### src/rtl/cnt_pkg.sv
// Shared types and the counter step function used by the counter, its monitor and benches.
// Latency: none (types and pure functions only).
// Backpressure: none.
package cnt_pkg;

   localparam int DEF_WIDTH = 4;

   typedef enum logic {
      IDLE  = 1'b0,
      TRACK = 1'b1
   } state_e;

   // One step of a w-bit up/down counter, wrapped modulo 2^w.
   function automatic logic [31:0] next_count(input logic [31:0] q,
                                              input logic        down,
                                              input int unsigned w = DEF_WIDTH);
      logic [31:0] mask;
      logic [31:0] step;
      mask = (w >= 32) ? 32'hFFFF_FFFF : ((32'd1 << w) - 32'd1);
      step = down ? (q - 32'd1) : (q + 32'd1);
      return step & mask;
   endfunction

endpackage

### src/rtl/sat_counter.sv
// Saturating event counter with synchronous clear.
// Latency: count visible the cycle after the counted edge.
// Backpressure: none; increments past all-ones are dropped.
module sat_counter #(
   parameter int W = 8
) (
   input  logic         clk,
   input  logic         n_rst,
   input  logic         clr,
   input  logic         inc,
   output logic [W-1:0] cnt
);

   logic [W-1:0] cnt_q;
   logic [W-1:0] cnt_d;

   // Clear beats increment; otherwise count up and stick at all-ones.
   always_comb begin
      cnt_d = cnt_q;
      if (clr) begin
         cnt_d = '0;
      end else if (inc && (cnt_q != {W{1'b1}})) begin
         cnt_d = cnt_q + W'(1);
      end
   end

   // Count register.
   always_ff @(posedge clk or negedge n_rst) begin
      if (!n_rst) begin
         cnt_q <= '0;
      end else begin
         cnt_q <= cnt_d;
      end
   end

   assign cnt = cnt_q;

endmodule

### src/rtl/count_monitor.sv
// Checks that an up/down counter steps by exactly +/-1 per clock; reports lock, wraps and errors.
// Latency: all flags/counters registered, reflecting the step checked at the previous edge.
// Backpressure: none; passive observer, samples every enabled edge.
module count_monitor
   import cnt_pkg::*;
#(
   parameter int WIDTH  = DEF_WIDTH,
   parameter int LOCK_N = 4,
   parameter int CNT_W  = 8
) (
   input  logic             clk,
   input  logic             n_rst,
   input  logic             en,
   input  logic             clr,
   input  logic             down,
   input  logic [WIDTH-1:0] q_in,
   output logic             locked,
   output logic             err_pulse,
   output logic             wrap_pulse,
   output logic [CNT_W-1:0] err_cnt,
   output logic [CNT_W-1:0] wrap_cnt
);

   // LOCK_N is at most 15, so four bits always hold the good-step run.
   localparam int GOOD_W = 4;

   state_e              state_q;
   logic [WIDTH-1:0]    ref_q;
   logic                ref_down_q;
   logic [GOOD_W-1:0]   good_q;
   logic [GOOD_W-1:0]   good_d;
   logic                locked_q;
   logic                err_q;
   logic                wrap_q;

   logic [WIDTH-1:0]    exp_val;
   logic                tracking;
   logic                step_ok;
   logic                step_wrap;

   // Expected value from the reference sample, and classification of the current step.
   always_comb begin
      exp_val   = WIDTH'(next_count(32'(ref_q), ref_down_q, WIDTH));
      tracking  = en && (state_q == TRACK);
      step_ok   = (q_in == exp_val);
      step_wrap = step_ok && (ref_down_q ? (ref_q == '0) : (ref_q == '1));
      good_d    = (good_q >= GOOD_W'(LOCK_N)) ? GOOD_W'(LOCK_N) : good_q + GOOD_W'(1);
   end

   // Monitor FSM: sync on the first enabled edge, then compare and resync on every edge.
   always_ff @(posedge clk or negedge n_rst) begin
      if (!n_rst) begin
         state_q    <= IDLE;
         ref_q      <= '0;
         ref_down_q <= 1'b0;
         good_q     <= '0;
         locked_q   <= 1'b0;
         err_q      <= 1'b0;
         wrap_q     <= 1'b0;
      end else if (!en) begin
         state_q  <= IDLE;
         good_q   <= '0;
         locked_q <= 1'b0;
         err_q    <= 1'b0;
         wrap_q   <= 1'b0;
      end else begin
         // The current sample is always the reference for the next step, so an error never cascades.
         ref_q      <= q_in;
         ref_down_q <= down;
         case (state_q)
            IDLE: begin
               state_q  <= TRACK;
               good_q   <= '0;
               locked_q <= 1'b0;
               err_q    <= 1'b0;
               wrap_q   <= 1'b0;
            end
            TRACK: begin
               if (step_ok) begin
                  good_q   <= good_d;
                  locked_q <= (good_d == GOOD_W'(LOCK_N));
                  err_q    <= 1'b0;
                  wrap_q   <= step_wrap;
               end else begin
                  good_q   <= '0;
                  locked_q <= 1'b0;
                  err_q    <= 1'b1;
                  wrap_q   <= 1'b0;
               end
            end
         endcase
      end
   end

   sat_counter #(.W(CNT_W)) u_err_cnt (
      .clk   (clk),
      .n_rst (n_rst),
      .clr   (clr),
      .inc   (tracking && !step_ok),
      .cnt   (err_cnt)
   );

   sat_counter #(.W(CNT_W)) u_wrap_cnt (
      .clk   (clk),
      .n_rst (n_rst),
      .clr   (clr),
      .inc   (tracking && step_wrap),
      .cnt   (wrap_cnt)
   );

   assign locked     = locked_q;
   assign err_pulse  = err_q;
   assign wrap_pulse = wrap_q;

endmodule

### config.mk
export PLATFORM = asap7
export DESIGN_NAME = count_monitor
export DESIGN_NICKNAME = d
export VERILOG_FILES = /design/src/rtl/cnt_pkg.sv /design/src/rtl/sat_counter.sv /design/src/rtl/count_monitor.sv
export SDC_FILE = /design/constraint.sdc
export NUM_CORES = 1
export LEC_CHECK = 0
export BUFFER_PORTS_ARGS = -buffer_cell BUFx2_ASAP7_75t_R
export CAP_MARGIN = 40
export CORE_MARGIN = 1
export CORE_UTILIZATION = 50
export CORNER = BC
export DETAILED_ROUTE_END_ITERATION = 8
export HOLD_SLACK_MARGIN = 12.0
export PLACE_DENSITY = 0.87
export SETUP_SLACK_MARGIN = 2.0
export SYNTH_ARGS = -nofsm -noshare
export SYNTH_HDL_FRONTEND = slang
export SYNTH_SLANG_ARGS = --single-unit
### constraint.sdc
# times in ps, capacitances in fF
create_clock -name clk -period 248 [get_ports clk]
set_clock_uncertainty 10 [all_clocks]
set_input_delay 12.4 -clock clk [delete_from_list [all_inputs] [get_ports clk]]
set_output_delay 12.4 -clock clk [all_outputs]
set_load 5 [all_outputs]
==> key figures, run 1 <==
Outcome
  • Outcome: finished with violations
  • Failing checks: negative setup slack

Synth
  • Total of warnings raised by yosys: 1
  • Area share of the leading cell type in the synthesized netlist: 0.459
  • Distinct cells, synth: 27
  • Syn Inst Count: approximately 160
  • Synth Area per Inst: between 0.1 and 0.15 um^2
  • Mapped cell area: around 22 um^2
  • Ys flop type: DFFASRHQNx1
  • Ranking of synthesized cells by area: DFFASRHQNx1 46%, INVx1 5.9%, NOR2x1 5.9%
  • Post-synth top area cell: DFFASRHQNx1
  • Sequential share of the synthesized area: 0.459
  • Seq cells post-synth: 27
  • Async set-reset flop share out of synthesis: 1.00

Die
  • Top-level I/O count: 28
  • CORE AREA: about 43 um^2
  • Starting Density: 0.518
  • DIE HEIGHT: roughly 8.7 um
  • DIE AREA: 75.3 um^2
  • Row count: 24
  • Die width: 8.68 um

STA
  • Slew Limit Headroom: 0.731
  • Hold violation count in the final report: 0
  • Fin. max-slew vios: 0
  • Worst-margin pin slew: 86.2 ps
  • Fin crit period: around 250 ps
  • F_max: 4000 MHz
  • RSZ-0062 raised after global routing: true
  • Fin worst setup slack: -2.14 ps
  • Fin crit share: 1.01
  • Setup violators final: 2

Worst setup path
  • Critical Path Sink: u_wrap_cnt.cnt[5]$_DFFE_PN0P_
  • Nature of the critical path startpoint: flop
  • WP data arrival: about 260 ps
  • Reg-to-Reg End: u_wrap_cnt.cnt[5]$_DFFE_PN0P_
  • Worst EP required: about 260 ps
  • Crit Path Max Fanout: 6
  • Crit end category: flop
  • Worst Setup SP: ref_q[1]$_DFFE_PN0P_
  • Kind of critical path: flop to flop
  • Reg2Reg Setup Slack: -2 ps
  • R2R Path Start: ref_q[1]$_DFFE_PN0P_
  • Reg2reg path depth: 7

Detailed routing
  • Vias/cell: about 5.7
  • Drt first-iter violations: 8
  • Final WL: roughly 440 um
  • Total number of vias: between 1.5k and 2k
  • WL per Instance: 1.39 um
  • Initial DRT Pass Iterations: 3
  • DRC violations left: 0
  • Remaining antenna violation count: 0

Clocking
  • Cts bufs inserted: 3
  • CTS root buffer: BUFx2
  • CTS tree: built
  • CTS Sinks: 27
  • H-Tree Depth: 1
  • Clk slew on worst S/H paths: 33 ps
  • Clock Latency Late Sink: around 38 ps
  • Clock tree buffer depth: 2

Placed design
  • Count of port buffers added during placement: 27
  • DP Worst Slack: between 1 and 1.5 ps
  • Placer Congestion: 0.491
  • Hpwl dp: about 300 um

Power
  • Leak: around 16 nW
  • Maximum vdd drop: ~3.4 mV
  • Final Power: approximately 0.00029 W
  • PD cells: 9180 nW/um^2

GRT
  • First-pass GRT wire length: between 600 and 700 um
  • Vias in the first global route: ~1.7k
  • Largest net degree at the start of global routing: 28
  • All-Layer GR Usage: 0.0707
  • Gr ovfl total: 0

Finish
  • Area delta synth->final: 39.9%
  • Antenna diodes: 0
  • NumNets Final: roughly 280
  • Share of layout cells above drive strength 1: 0.383
  • Fill count: approximately 220

Hold path
  • Worst Hold Class: input port to flop

Job
  • MaxCap Viol Count: 0
## metrics by stage
step	util	hold slack (ps)	setup TNS, ps	std cells	instance area [um^2]
5_1_grt	0.725	15.0	-19.5	314	31.2
2_1_floorplan	-	-14.5	-17.4	187	23.4
3_3_place_gp	0.655	14.3	0	277	28.2
3_5_place_dp	0.655	14.9	0	277	28.2
6_report	0.725	16.2	-2.47	314	31.2
4_1_cts	0.719	14.3	-0.179	312	30.9
## repair_timing
action	in CTS	in global routing
gates resized for setup	0	1
setup buffers	1	1
pin swaps	1	5
hold buffers	30	0
hold endpoints to repair	47	0
endpoints found under the setup margin	6	8
cloned	0	1
## logic make-up after synthesis
family / share of synthesized area
buffers and inverters: 0.0654
DFF: 0.459
and+or+nand+nor: 0.284
AOI/OAI and AO/OA: 0.131
other: 0.00196
xor gates and xnor gates: 0.0588
## metal layers
metal / vias to the layer above / wire length [um] / GRT usage
M1: 711 / - / -
M2: 939 / 144 / 0.153
M3: 111 / 233 / 0.149
M4: 19 / 45 / 0.0178
M5: 0 / 15 / 0.0232
M6: 0 / 0 / 0
M7: - / 0 / 0
## report_power, final
group	internal, W	switching (W)	total, W
clock	0.0000441	0.0000490	0.0000931
sequential	0.000104	0.00000456	0.000109
combinational	0.0000402	0.0000442	0.0000845
## synthesized netlist by cell type, drive strengths merged (4+ instances only)
| cell | instances |
|---|---|
| XNOR2 | 6 |
| OR3 | 4 |
| OA21 | 5 |
| AO21 | 14 |
| NAND2 | 10 |
| DFFASRHQN | 27 |
| NOR2 | 15 |
| INV | 30 |
| OR4 | 5 |
| AND2 | 6 |
| AND3 | 14 |
## flip-flops by register name, indices dropped and copies added (netlist names)
name / count
wrap_pulse: 1
state_q: 1
ref_down_q: 1
err_pulse: 1
good_q: 2
ref_q: 4
locked: 1
u_err_cnt.cnt: 8
u_wrap_cnt.cnt: 8
## worst min path at each step
stage,depth (start not counted),endpoint,start,slack (ps)
floorplan,0,err_pulse$_DFF_PN0_,n_rst,-15
detailed placement,2,u_err_cnt.cnt[6]$_DFFE_PN0P_,clr,15
CTS,5,ref_q[1]$_DFFE_PN0P_,q_in[1],14
finish,5,ref_q[1]$_DFFE_PN0P_,q_in[1],16
global placement,2,u_err_cnt.cnt[6]$_DFFE_PN0P_,clr,14
global route,5,ref_q[1]$_DFFE_PN0P_,q_in[1],15
## cells in the final DEF, fill, tap and decap left out, types with 2 or more instances in the layout
master / Yosys / routed
INVx1: 30 / 30
OR2x2: 3 / 3
NAND3x1: 3 / 3
TIEHIx1: 1 / 27
AOI21x1: 3 / 3
OR4x1: 5 / 5
NOR2x1: 15 / 15
OR5x1: 2 / 2
BUFx2: 2 / 60
NAND2x1: 10 / 10
AND2x4: 1 / 2
AOI211x1: 2 / 2
DFFASRHQNx1: 27 / 27
XNOR2x1: 2 / 2
OR3x1: 4 / 4
AND3x1: 14 / 14
OA21x2: 5 / 5
AND4x1: 2 / 2
AO21x1: 14 / 14
XNOR2x2: 4 / 4
BUFx3: 0 / 18
AND2x2: 5 / 4
XOR2x2: 2 / 2
## layout make-up
| type | count | area, um^2 | share of cell area |
|---|---|---|---|
| clock buffer | 4 | 0.452 | 0.0145 |
| inverter | 30 | 1.31 | 0.0421 |
| multi-input combinational | 102 | 10.7 | 0.344 |
| sequential | 27 | 10.2 | 0.328 |
| tap | 48 | 1.40 | 0.0449 |
| tie | 27 | 1.18 | 0.0379 |
| timing repair buffer | 76 | 5.88 | 0.188 |
## critical path, cell delays in order, from the launching register on
cell,delay [ps]
DFFASRHQNx1,59
XNOR2x1,23
XNOR2x1,20
OR3x1,23
AOI22x1,23
AND5x1,42
AO21x1,18
AND3x1,17
Note: power is estimated with default switching activity, not from simulation.
==> run 2: changes to the inputs <==
--- a/config.mk
+++ b/config.mk
@@ -7,8 +7,10 @@
 export LEC_CHECK = 0
 export BUFFER_PORTS_ARGS = -buffer_cell BUFx2_ASAP7_75t_R
 export CAP_MARGIN = 40
+export CELL_PAD_IN_SITES_DETAIL_PLACEMENT = 0
+export CELL_PAD_IN_SITES_GLOBAL_PLACEMENT = 1
 export CORE_MARGIN = 1
-export CORE_UTILIZATION = 50
+export CORE_UTILIZATION = 40
 export CORNER = BC
 export DETAILED_ROUTE_END_ITERATION = 8
 export HOLD_SLACK_MARGIN = 12.0
==> run 2 against run 1 <==
The run now ends clean. Setup slack improved by 3.2 ps. Maximum frequency increased by 1.3%. Die area increased by 19%. Via count decreased by 2.5%. Final area unchanged. Sequential share of layout area unchanged. Critical path type unchanged. Critical endpoint is now u_err_cnt.cnt[0]$_DFFE_PN0P_. Largest cell class unchanged.
==> key figures, run 2 (synthesis gave the netlist of run 1 again) <==
Job
  • MaxCap Viol Count: 0 (unchanged)

Die
  • Die width: 9.47 um (+9.1%)
  • DIE AREA: 89.6 um^2 (+19%)
  • Starting Density: 0.414 (-0.105)
  • DIE HEIGHT: 9.47 um (+9.1%)
  • Top-level I/O count: 28 (unchanged)
  • CORE AREA: 53.9 um^2 (+25%)
  • Row count: 27 (+13%)

STA
  • Fin crit period: 247 ps (-3.17 ps)
  • Fin worst setup slack: 1.03 ps (+3.17 ps)
  • Fin. max-slew vios: 0 (unchanged)
  • Slew Limit Headroom: 0.732 (+0.00148)
  • Final setup TNS: 0 ps (+2.47 ps)
  • Fin crit share: 0.996 (-0.0128)
  • RSZ-0062 raised after global routing: true
  • Hold violation count in the final report: 0 (unchanged)
  • Setup violators final: 0 (-2)
  • Worst-margin pin slew: 85.7 ps (-0.473 ps)
  • F_max: 4050 MHz (+1.3%)

Finish
  • Most common cell after layout, fill and taps aside: BUFx2
  • Area taken by multi-input logic gates: 10.7 um^2 (-0.54%)
  • Share of layout cells above drive strength 1: 0.379 (-0.00467)
  • Reg area: 10.2 um^2 (unchanged)
  • Most frequent cells in the layout: 60 x BUFx2, 30 x INVx1, 27 x DFFASRHQNx1, 27 x TIEHIx1
  • Area delta synth->final: 39.9% (unchanged)
  • NumNets Final: 274 (-0.72%)
  • Fill count: 317 (+43%)
  • Non-filler cells, final: 318 (+1.3%)
  • Antenna diodes: 0 (unchanged)

Worst setup path
  • Worst EP required: 265 ps (+2 ps)
  • Cell mode on critical path: XNOR2x1
  • Crit end category: flop
  • Reg-to-Reg End: u_err_cnt.cnt[0]$_DFFE_PN0P_
  • Max incr delay on CP: 59 ps (about the same)
  • WP data arrival: 264 ps (about the same)
  • Cell Chain, Critical Path: XNOR2x1 -> XNOR2x1 -> OR3x1 -> AOI22x1 -> AOI211x1 -> BUFx6f -> XNOR2x2 -> AND2x4
  • Crit Path Max Fanout: 9 (+3)
  • Nature of the critical path startpoint: flop
  • Kind of critical path: flop to flop
  • Reg2reg path depth: 8 (+1)
  • Reg2Reg Setup Slack: 1 ps (+3 ps)
  • Cell family with the largest share of critical-path delay: XOR/XNOR gates
  • R2R Path Start: ref_q[1]$_DFFE_PN0P_
  • CP max-delay cell: DFFASRHQNx1
  • Worst path depth: 8 (+1)
  • Crit path buf inv count: 1 (+1)

Placed design
  • Placer Congestion: 0.496 (+1.1%)
  • Total placed cells including tap cells: 282 (+1.8%)
  • Hpwl dp: 300 um (+0.67%)
  • DP Worst Slack: 2.00 ps (+0.874 ps)
  • Count of port buffers added during placement: 27 (unchanged)

Power
  • Sw Ratio: 0.339 (-0.00205)
  • Sw Pwr: 0.0000977 W (about the same)
  • Clock power share: 0.326 (about the same)
  • PD cells: 9230 nW/um^2 (+0.52%)
  • Sequential Power Share: 0.378 (-0.002)
  • Leak: 16.0 nW (-1.8%)
  • Comb pwr share: 0.297 (+0.002)
  • Maximum vdd drop: 2.37 mV (-31%)
  • Internal Power: 0.000190 W (+0.83%)

Hold path
  • Min-delay src: q_in[1]
  • Worst Hold Class: input port to flop
  • WHS Endpoint: ref_q[1]$_DFFE_PN0P_
  • Hold depth: 5 (unchanged)

Clocking
  • CTS root buffer: BUFx2
  • Clock tree buffer depth: 2 (unchanged)
  • Cts bufs inserted: 3 (unchanged)
  • Clock Latency Late Sink: 38 ps (about the same)
  • CTS Sinks: 27 (unchanged)
  • CTS tree: built
  • H-Tree Depth: 1 (unchanged)
  • Clk slew on worst S/H paths: 32 ps (about the same)

Detailed routing
  • Vias/cell: 5.46 (-3.7%)
  • WL per Instance: 1.35 um (-3.1%)
  • Remaining antenna violation count: 0 (unchanged)
  • Final WL: 430 um (-1.8%)
  • DRT M2 WL: 152 um (+5.6%)
  • Total number of vias: 1736 (-2.5%)
  • Initial DRT Pass Iterations: 3 (unchanged)
  • DRC violations left: 0 (unchanged)
  • Wire length on M3: 224 um (-3.9%)
  • Wire length on M4: 37 um (-18%)
  • Drt first-iter violations: 37 (+29)

GRT
  • Gr ovfl total: 0 (unchanged)
  • First-pass GRT wire length: 699 um (+0.29%)
  • All-Layer GR Usage: 0.0610 (-0.00962)
  • Largest net degree at the start of global routing: 28 (unchanged)
  • Vias in the first global route: 1727 (+3.7%)

Outcome
  • Outcome: finished clean
==> run 2: routing by layer <==
metal / share of wire / GRT usage
M2: 0.35 / 0.122
M3: 0.52 / 0.132
M4: 0.086 / 0.0185
M5: 0.035 / 0.0242
M6: 0 / 0
M7: 0 / 0
==> run 2: tightest hold or removal path: cells and delay by family <==
family	cells	cell delay (ps)
compound gates	1	14
buf+inv	4	51
==> run 2: metrics by stage <==
| stage | hold WS [ps] | util | power, W | area [um^2] |
|---|---|---|---|---|
| finish | 14.9 | 0.579 | 0.000288 | 31.2 |
| CTS | 12.2 | 0.574 | 0.000286 | 31.0 |
| global placement | 14.4 | 0.525 | 0.000181 | 28.3 |
| global route | 14.0 | 0.579 | 0.000297 | 31.2 |
| floorplan | -14.5 | - | 0.000160 | 23.4 |
| detailed placement | 14.7 | 0.525 | 0.000182 | 28.3 |
==> run 2: power by group through the flow <==
stage | logic, W | clock network (W) | registers (W)
6_report | 0.0000855 | 0.0000938 | 0.000109
5_1_grt | 0.0000894 | 0.0000986 | 0.000109
4_1_cts | 0.0000820 | 0.0000952 | 0.000109
3_5_place_dp | 0.0000698 | 0 | 0.000112
3_3_place_gp | 0.0000695 | 0 | 0.000112
2_1_floorplan | 0.0000464 | 0 | 0.000114
==> run 2: repair_timing <==
action,in CTS,in global routing
setup buffers,0,1
endpoints found under the setup margin,6,14
resized for setup,0,1
pin swaps,1,10
endpoints found under the hold margin,47,1
gates cloned,1,0
hold buffers,29,1
==> run 2: layout make-up <==
type,count,share of cell area
clock buffers,4,0.0145
inverters,30,0.0421
multi-input cells,102,0.343
flip-flops and latches,27,0.328
well taps,54,0.0505
tie cells,27,0.0379
repair buffers,74,0.185
==> run 2: worst max-delay path by stage <==
stage | from | endpoint | slack [ps]
floorplan | ref_q[1]$_DFFE_PN0P_ | u_err_cnt.cnt[0]$_DFFE_PN0P_ | -6
global placement | ref_q[1]$_DFFE_PN0P_ | u_wrap_cnt.cnt[0]$_DFFE_PN0P_ | 5
detailed placement | ref_q[1]$_DFFE_PN0P_ | u_wrap_cnt.cnt[0]$_DFFE_PN0P_ | 2
CTS | ref_q[1]$_DFFE_PN0P_ | u_wrap_cnt.cnt[5]$_DFFE_PN0P_ | -0.6
global route | ref_q[1]$_DFFE_PN0P_ | u_err_cnt.cnt[0]$_DFFE_PN0P_ | -6
finish | ref_q[1]$_DFFE_PN0P_ | u_err_cnt.cnt[0]$_DFFE_PN0P_ | 1
==> run 3: changes to the inputs <==
--- a/config.mk
+++ b/config.mk
@@ -15,7 +15,7 @@
 export DETAILED_ROUTE_END_ITERATION = 8
 export HOLD_SLACK_MARGIN = 12.0
 export PLACE_DENSITY = 0.87
-export SETUP_SLACK_MARGIN = 2.0
+export SETUP_SLACK_MARGIN = 20.0
 export SYNTH_ARGS = -nofsm -noshare
 export SYNTH_HDL_FRONTEND = slang
 export SYNTH_SLANG_ARGS = --single-unit
==> run 3 against run 2 <==
Die area stayed put. Clock power hardly changed. Critical path type unchanged. Utilization is 0.27 points lower. Final area is 0.47% lower. Count of clock-buffer cells in the layout stayed put. Combinational power is 2% lower. Global-route usage is 0.16 points lower. Largest power group unchanged. Cell count is 1.3% lower.
==> key figures, run 3 (synthesis gave the netlist of run 1 again) <==
Placed design
  • DP Worst Slack: -0.777 ps (-2.78 ps)
  • Total placed cells including tap cells: 275 (-2.5%)
  • Hpwl dp: 293 um (-2.5%)
  • Placer Congestion: 0.493 (-0.65%)
  • Count of port buffers added during placement: 27 (unchanged)

Finish
  • Antenna diodes: 0 (unchanged)
  • Area taken by multi-input logic gates: 10.9 um^2 (+2.3%)
  • Reg area: 10.2 um^2 (unchanged)
  • Non-filler cells, final: 314 (-1.3%)
  • Most frequent cells in the layout: 60 x BUFx2, 29 x INVx1, 27 x DFFASRHQNx1, 27 x TIEHIx1, 15 x NOR2x1
  • Share of layout cells above drive strength 1: 0.381 (+0.00198)
  • Most common cell after layout, fill and taps aside: BUFx2
  • Fin util: 0.576 (-0.00270)
  • Area delta synth->final: 39.2%
  • NumNets Final: 270 (-1.5%)
  • Fill count: 303 (-4.4%)

Power
  • Maximum vdd drop: 4.04 mV (+71%)
  • Internal Power: 0.000189 W (-0.72%)
  • PD cells: 9230 nW/um^2 (about the same)
  • Sequential Power Share: 0.380 (+0.002)
  • Sw Pwr: 0.0000978 W (about the same)
  • Sw Ratio: 0.341 (+0.00179)
  • Comb pwr share: 0.294 (-0.003)
  • Clock power share: 0.327 (about the same)
  • Leak: 15.6 nW (-2.6%)

Hold path
  • Min-delay src: q_in[1]
  • Worst Hold Class: input port to flop
  • WHS Endpoint: ref_q[1]$_DFFE_PN0P_
  • Hold depth: 5 (unchanged)

Job
  • MaxCap Viol Count: 0 (unchanged)

Clocking
  • H-Tree Depth: 1 (unchanged)
  • CTS root buffer: BUFx2
  • CTS Sinks: 27 (unchanged)
  • Clock Latency Late Sink: 38 ps (about the same)
  • Cts bufs inserted: 3 (unchanged)
  • Clock tree buffer depth: 2 (unchanged)
  • CTS tree: built
  • Clk slew on worst S/H paths: 32 ps (about the same)

Worst setup path
  • WP data arrival: 261 ps (-2 ps)
  • Crit end category: flop
  • Kind of critical path: flop to flop
  • R2R Path Start: ref_q[1]$_DFFE_PN0P_
  • Crit path buf inv count: 1 (unchanged)
  • Cell Chain, Critical Path: XNOR2x1 -> XNOR2x1 -> OR3x1 -> AOI22x1 -> AOI211x1 -> BUFx6f -> XNOR2x2 -> AND2x4
  • Worst EP required: 265 ps (about the same)
  • Worst Setup SP: ref_q[1]$_DFFE_PN0P_
  • Cell family with the largest share of critical-path delay: XOR/XNOR gates
  • CP max-delay cell: DFFASRHQNx1
  • Cell mode on critical path: XNOR2x1
  • Max incr delay on CP: 58 ps (about the same)
  • Reg-to-Reg End: u_err_cnt.cnt[0]$_DFFE_PN0P_
  • Reg2reg path depth: 8 (unchanged)
  • Nature of the critical path startpoint: flop
  • Reg2Reg Setup Slack: 3 ps (+2 ps)
  • Crit Path Max Fanout: 9 (unchanged)

Outcome
  • Outcome: finished clean

STA
  • Fin crit period: 245 ps (-2.27 ps)
  • Hold violation count in the final report: 0 (unchanged)
  • Fin. max-slew vios: 0 (unchanged)
  • F_max: 4090 MHz (+0.93%)
  • Worst-margin pin slew: 87.9 ps (+2.16 ps)
  • Fin crit share: 0.987 (-0.00914)
  • Setup violators final: 0 (unchanged)
  • Slew Limit Headroom: 0.725 (-0.00675)
  • Fin worst setup slack: 3.29 ps (+2.27 ps)
  • RSZ-0062 raised after global routing: true

Detailed routing
  • Max Used Layer: M5
  • Drt first-iter violations: 25 (-32%)
  • Vias/cell: 5.62 (+2.9%)
  • Total number of vias: 1764 (+1.6%)
  • DRT M2 WL: 155 um (+2.0%)
  • Wire length on M4: 26 um (-30%)
  • Wire length on M3: 210 um (-6.3%)
  • Initial DRT Pass Iterations: 4 (+1)
  • Remaining antenna violation count: 0 (unchanged)
  • Final WL: 412 um (-4.2%)
  • WL per Instance: 1.31 um (-3.0%)
  • DRC violations left: 0 (unchanged)

GRT
  • Vias in the first global route: 1671 (-3.2%)
  • First-pass GRT wire length: 690 um (-1.3%)
  • Largest net degree at the start of global routing: 28 (unchanged)
  • Gr ovfl total: 0 (unchanged)
  • All-Layer GR Usage: 0.0595 (-0.00156)

Die
  • DIE AREA: 89.6 um^2 (unchanged)
  • Top-level I/O count: 28 (unchanged)
  • Row count: 27 (unchanged)
  • Starting Density: 0.414 (unchanged)
  • CORE AREA: 53.9 um^2 (unchanged)
  • Die width: 9.47 um (unchanged)
  • DIE HEIGHT: 9.47 um (unchanged)
[run 3: changes by cell type in the layout (fill, tap and decap cells not counted), sizes merged]
cell	delta
BUF	-4
[run 3: how the worst max path moves through the flow]
stage,slack (ps),end,cells past startpoint
3_5_place_dp,-0.8,u_wrap_cnt.cnt[0]$_DFFE_PN0P_,7
6_report,3,u_err_cnt.cnt[0]$_DFFE_PN0P_,8
3_3_place_gp,0.6,u_wrap_cnt.cnt[0]$_DFFE_PN0P_,7
4_1_cts,2,u_err_cnt.cnt[0]$_DFFE_PN0P_,8
5_1_grt,-3,u_err_cnt.cnt[0]$_DFFE_PN0P_,8
2_1_floorplan,-6,u_err_cnt.cnt[0]$_DFFE_PN0P_,7
[run 3: repair_timing]
item | CTS | global route
pin swaps | 5 | 7
endpoints found under the hold margin | 47 | 0
gates cloned | 1 | 0
gates resized for setup | 2 | 2
hold buffers | 30 | 0
setup buffers | 4 | 0
endpoints found under the setup margin | 15 | 15
[run 3: power by group through the flow]
stage | Clock (W) | Sequential [W] | Combinational [W]
floorplan | 0 | 0.000114 | 0.0000464
global placement | 0 | 0.000112 | 0.0000657
detailed placement | 0 | 0.000112 | 0.0000661
CTS | 0.0000944 | 0.000109 | 0.0000839
global route | 0.0000998 | 0.000109 | 0.0000880
finish | 0.0000937 | 0.000109 | 0.0000842
[run 3: worst register-to-register path: cells and delay by family, from the launching register on]
family                 cells  stage delay (ps)
XOR/XNOR                   3               65
flip-flops                 1               58
AO/OA/AOI/OAI              2               43
AND/OR/NAND/NOR            2               37
buffers and inverters      1               20
[run 3: metrics by stage]
| stage | power, W | TNS (ps) | instance area [um^2] | hold slack, ps |
|---|---|---|---|---|
| floorplan | 0.000160 | -16.8 | 23.4 | -14.5 |
| global placement | 0.000178 | 0 | 27.7 | 14.5 |
| detailed placement | 0.000178 | -0.777 | 27.7 | 15.2 |
| CTS | 0.000287 | 0 | 31.0 | 13.5 |
| global route | 0.000297 | -5.34 | 31.1 | 14.2 |
| finish | 0.000287 | 0 | 31.1 | 15.1 |
[run 3: layout make-up]
| cell class | instances | area share |
|---|---|---|
| Clock buffer | 4 | 0.0146 |
| Inverter | 30 | 0.0427 |
| Multi-Input combinational cell | 102 | 0.352 |
| Sequential cell | 27 | 0.330 |
| Tap cell | 54 | 0.0507 |
| Tie cell | 27 | 0.0380 |
| Timing Repair Buffer | 70 | 0.172 |
[run 3: layer usage]
metal,up-vias,GRT usage
M1,699,-
M4,21,0.0153
M3,70,0.125
M2,974,0.123
M7,-,0
M5,0,0.0261
M6,0,0
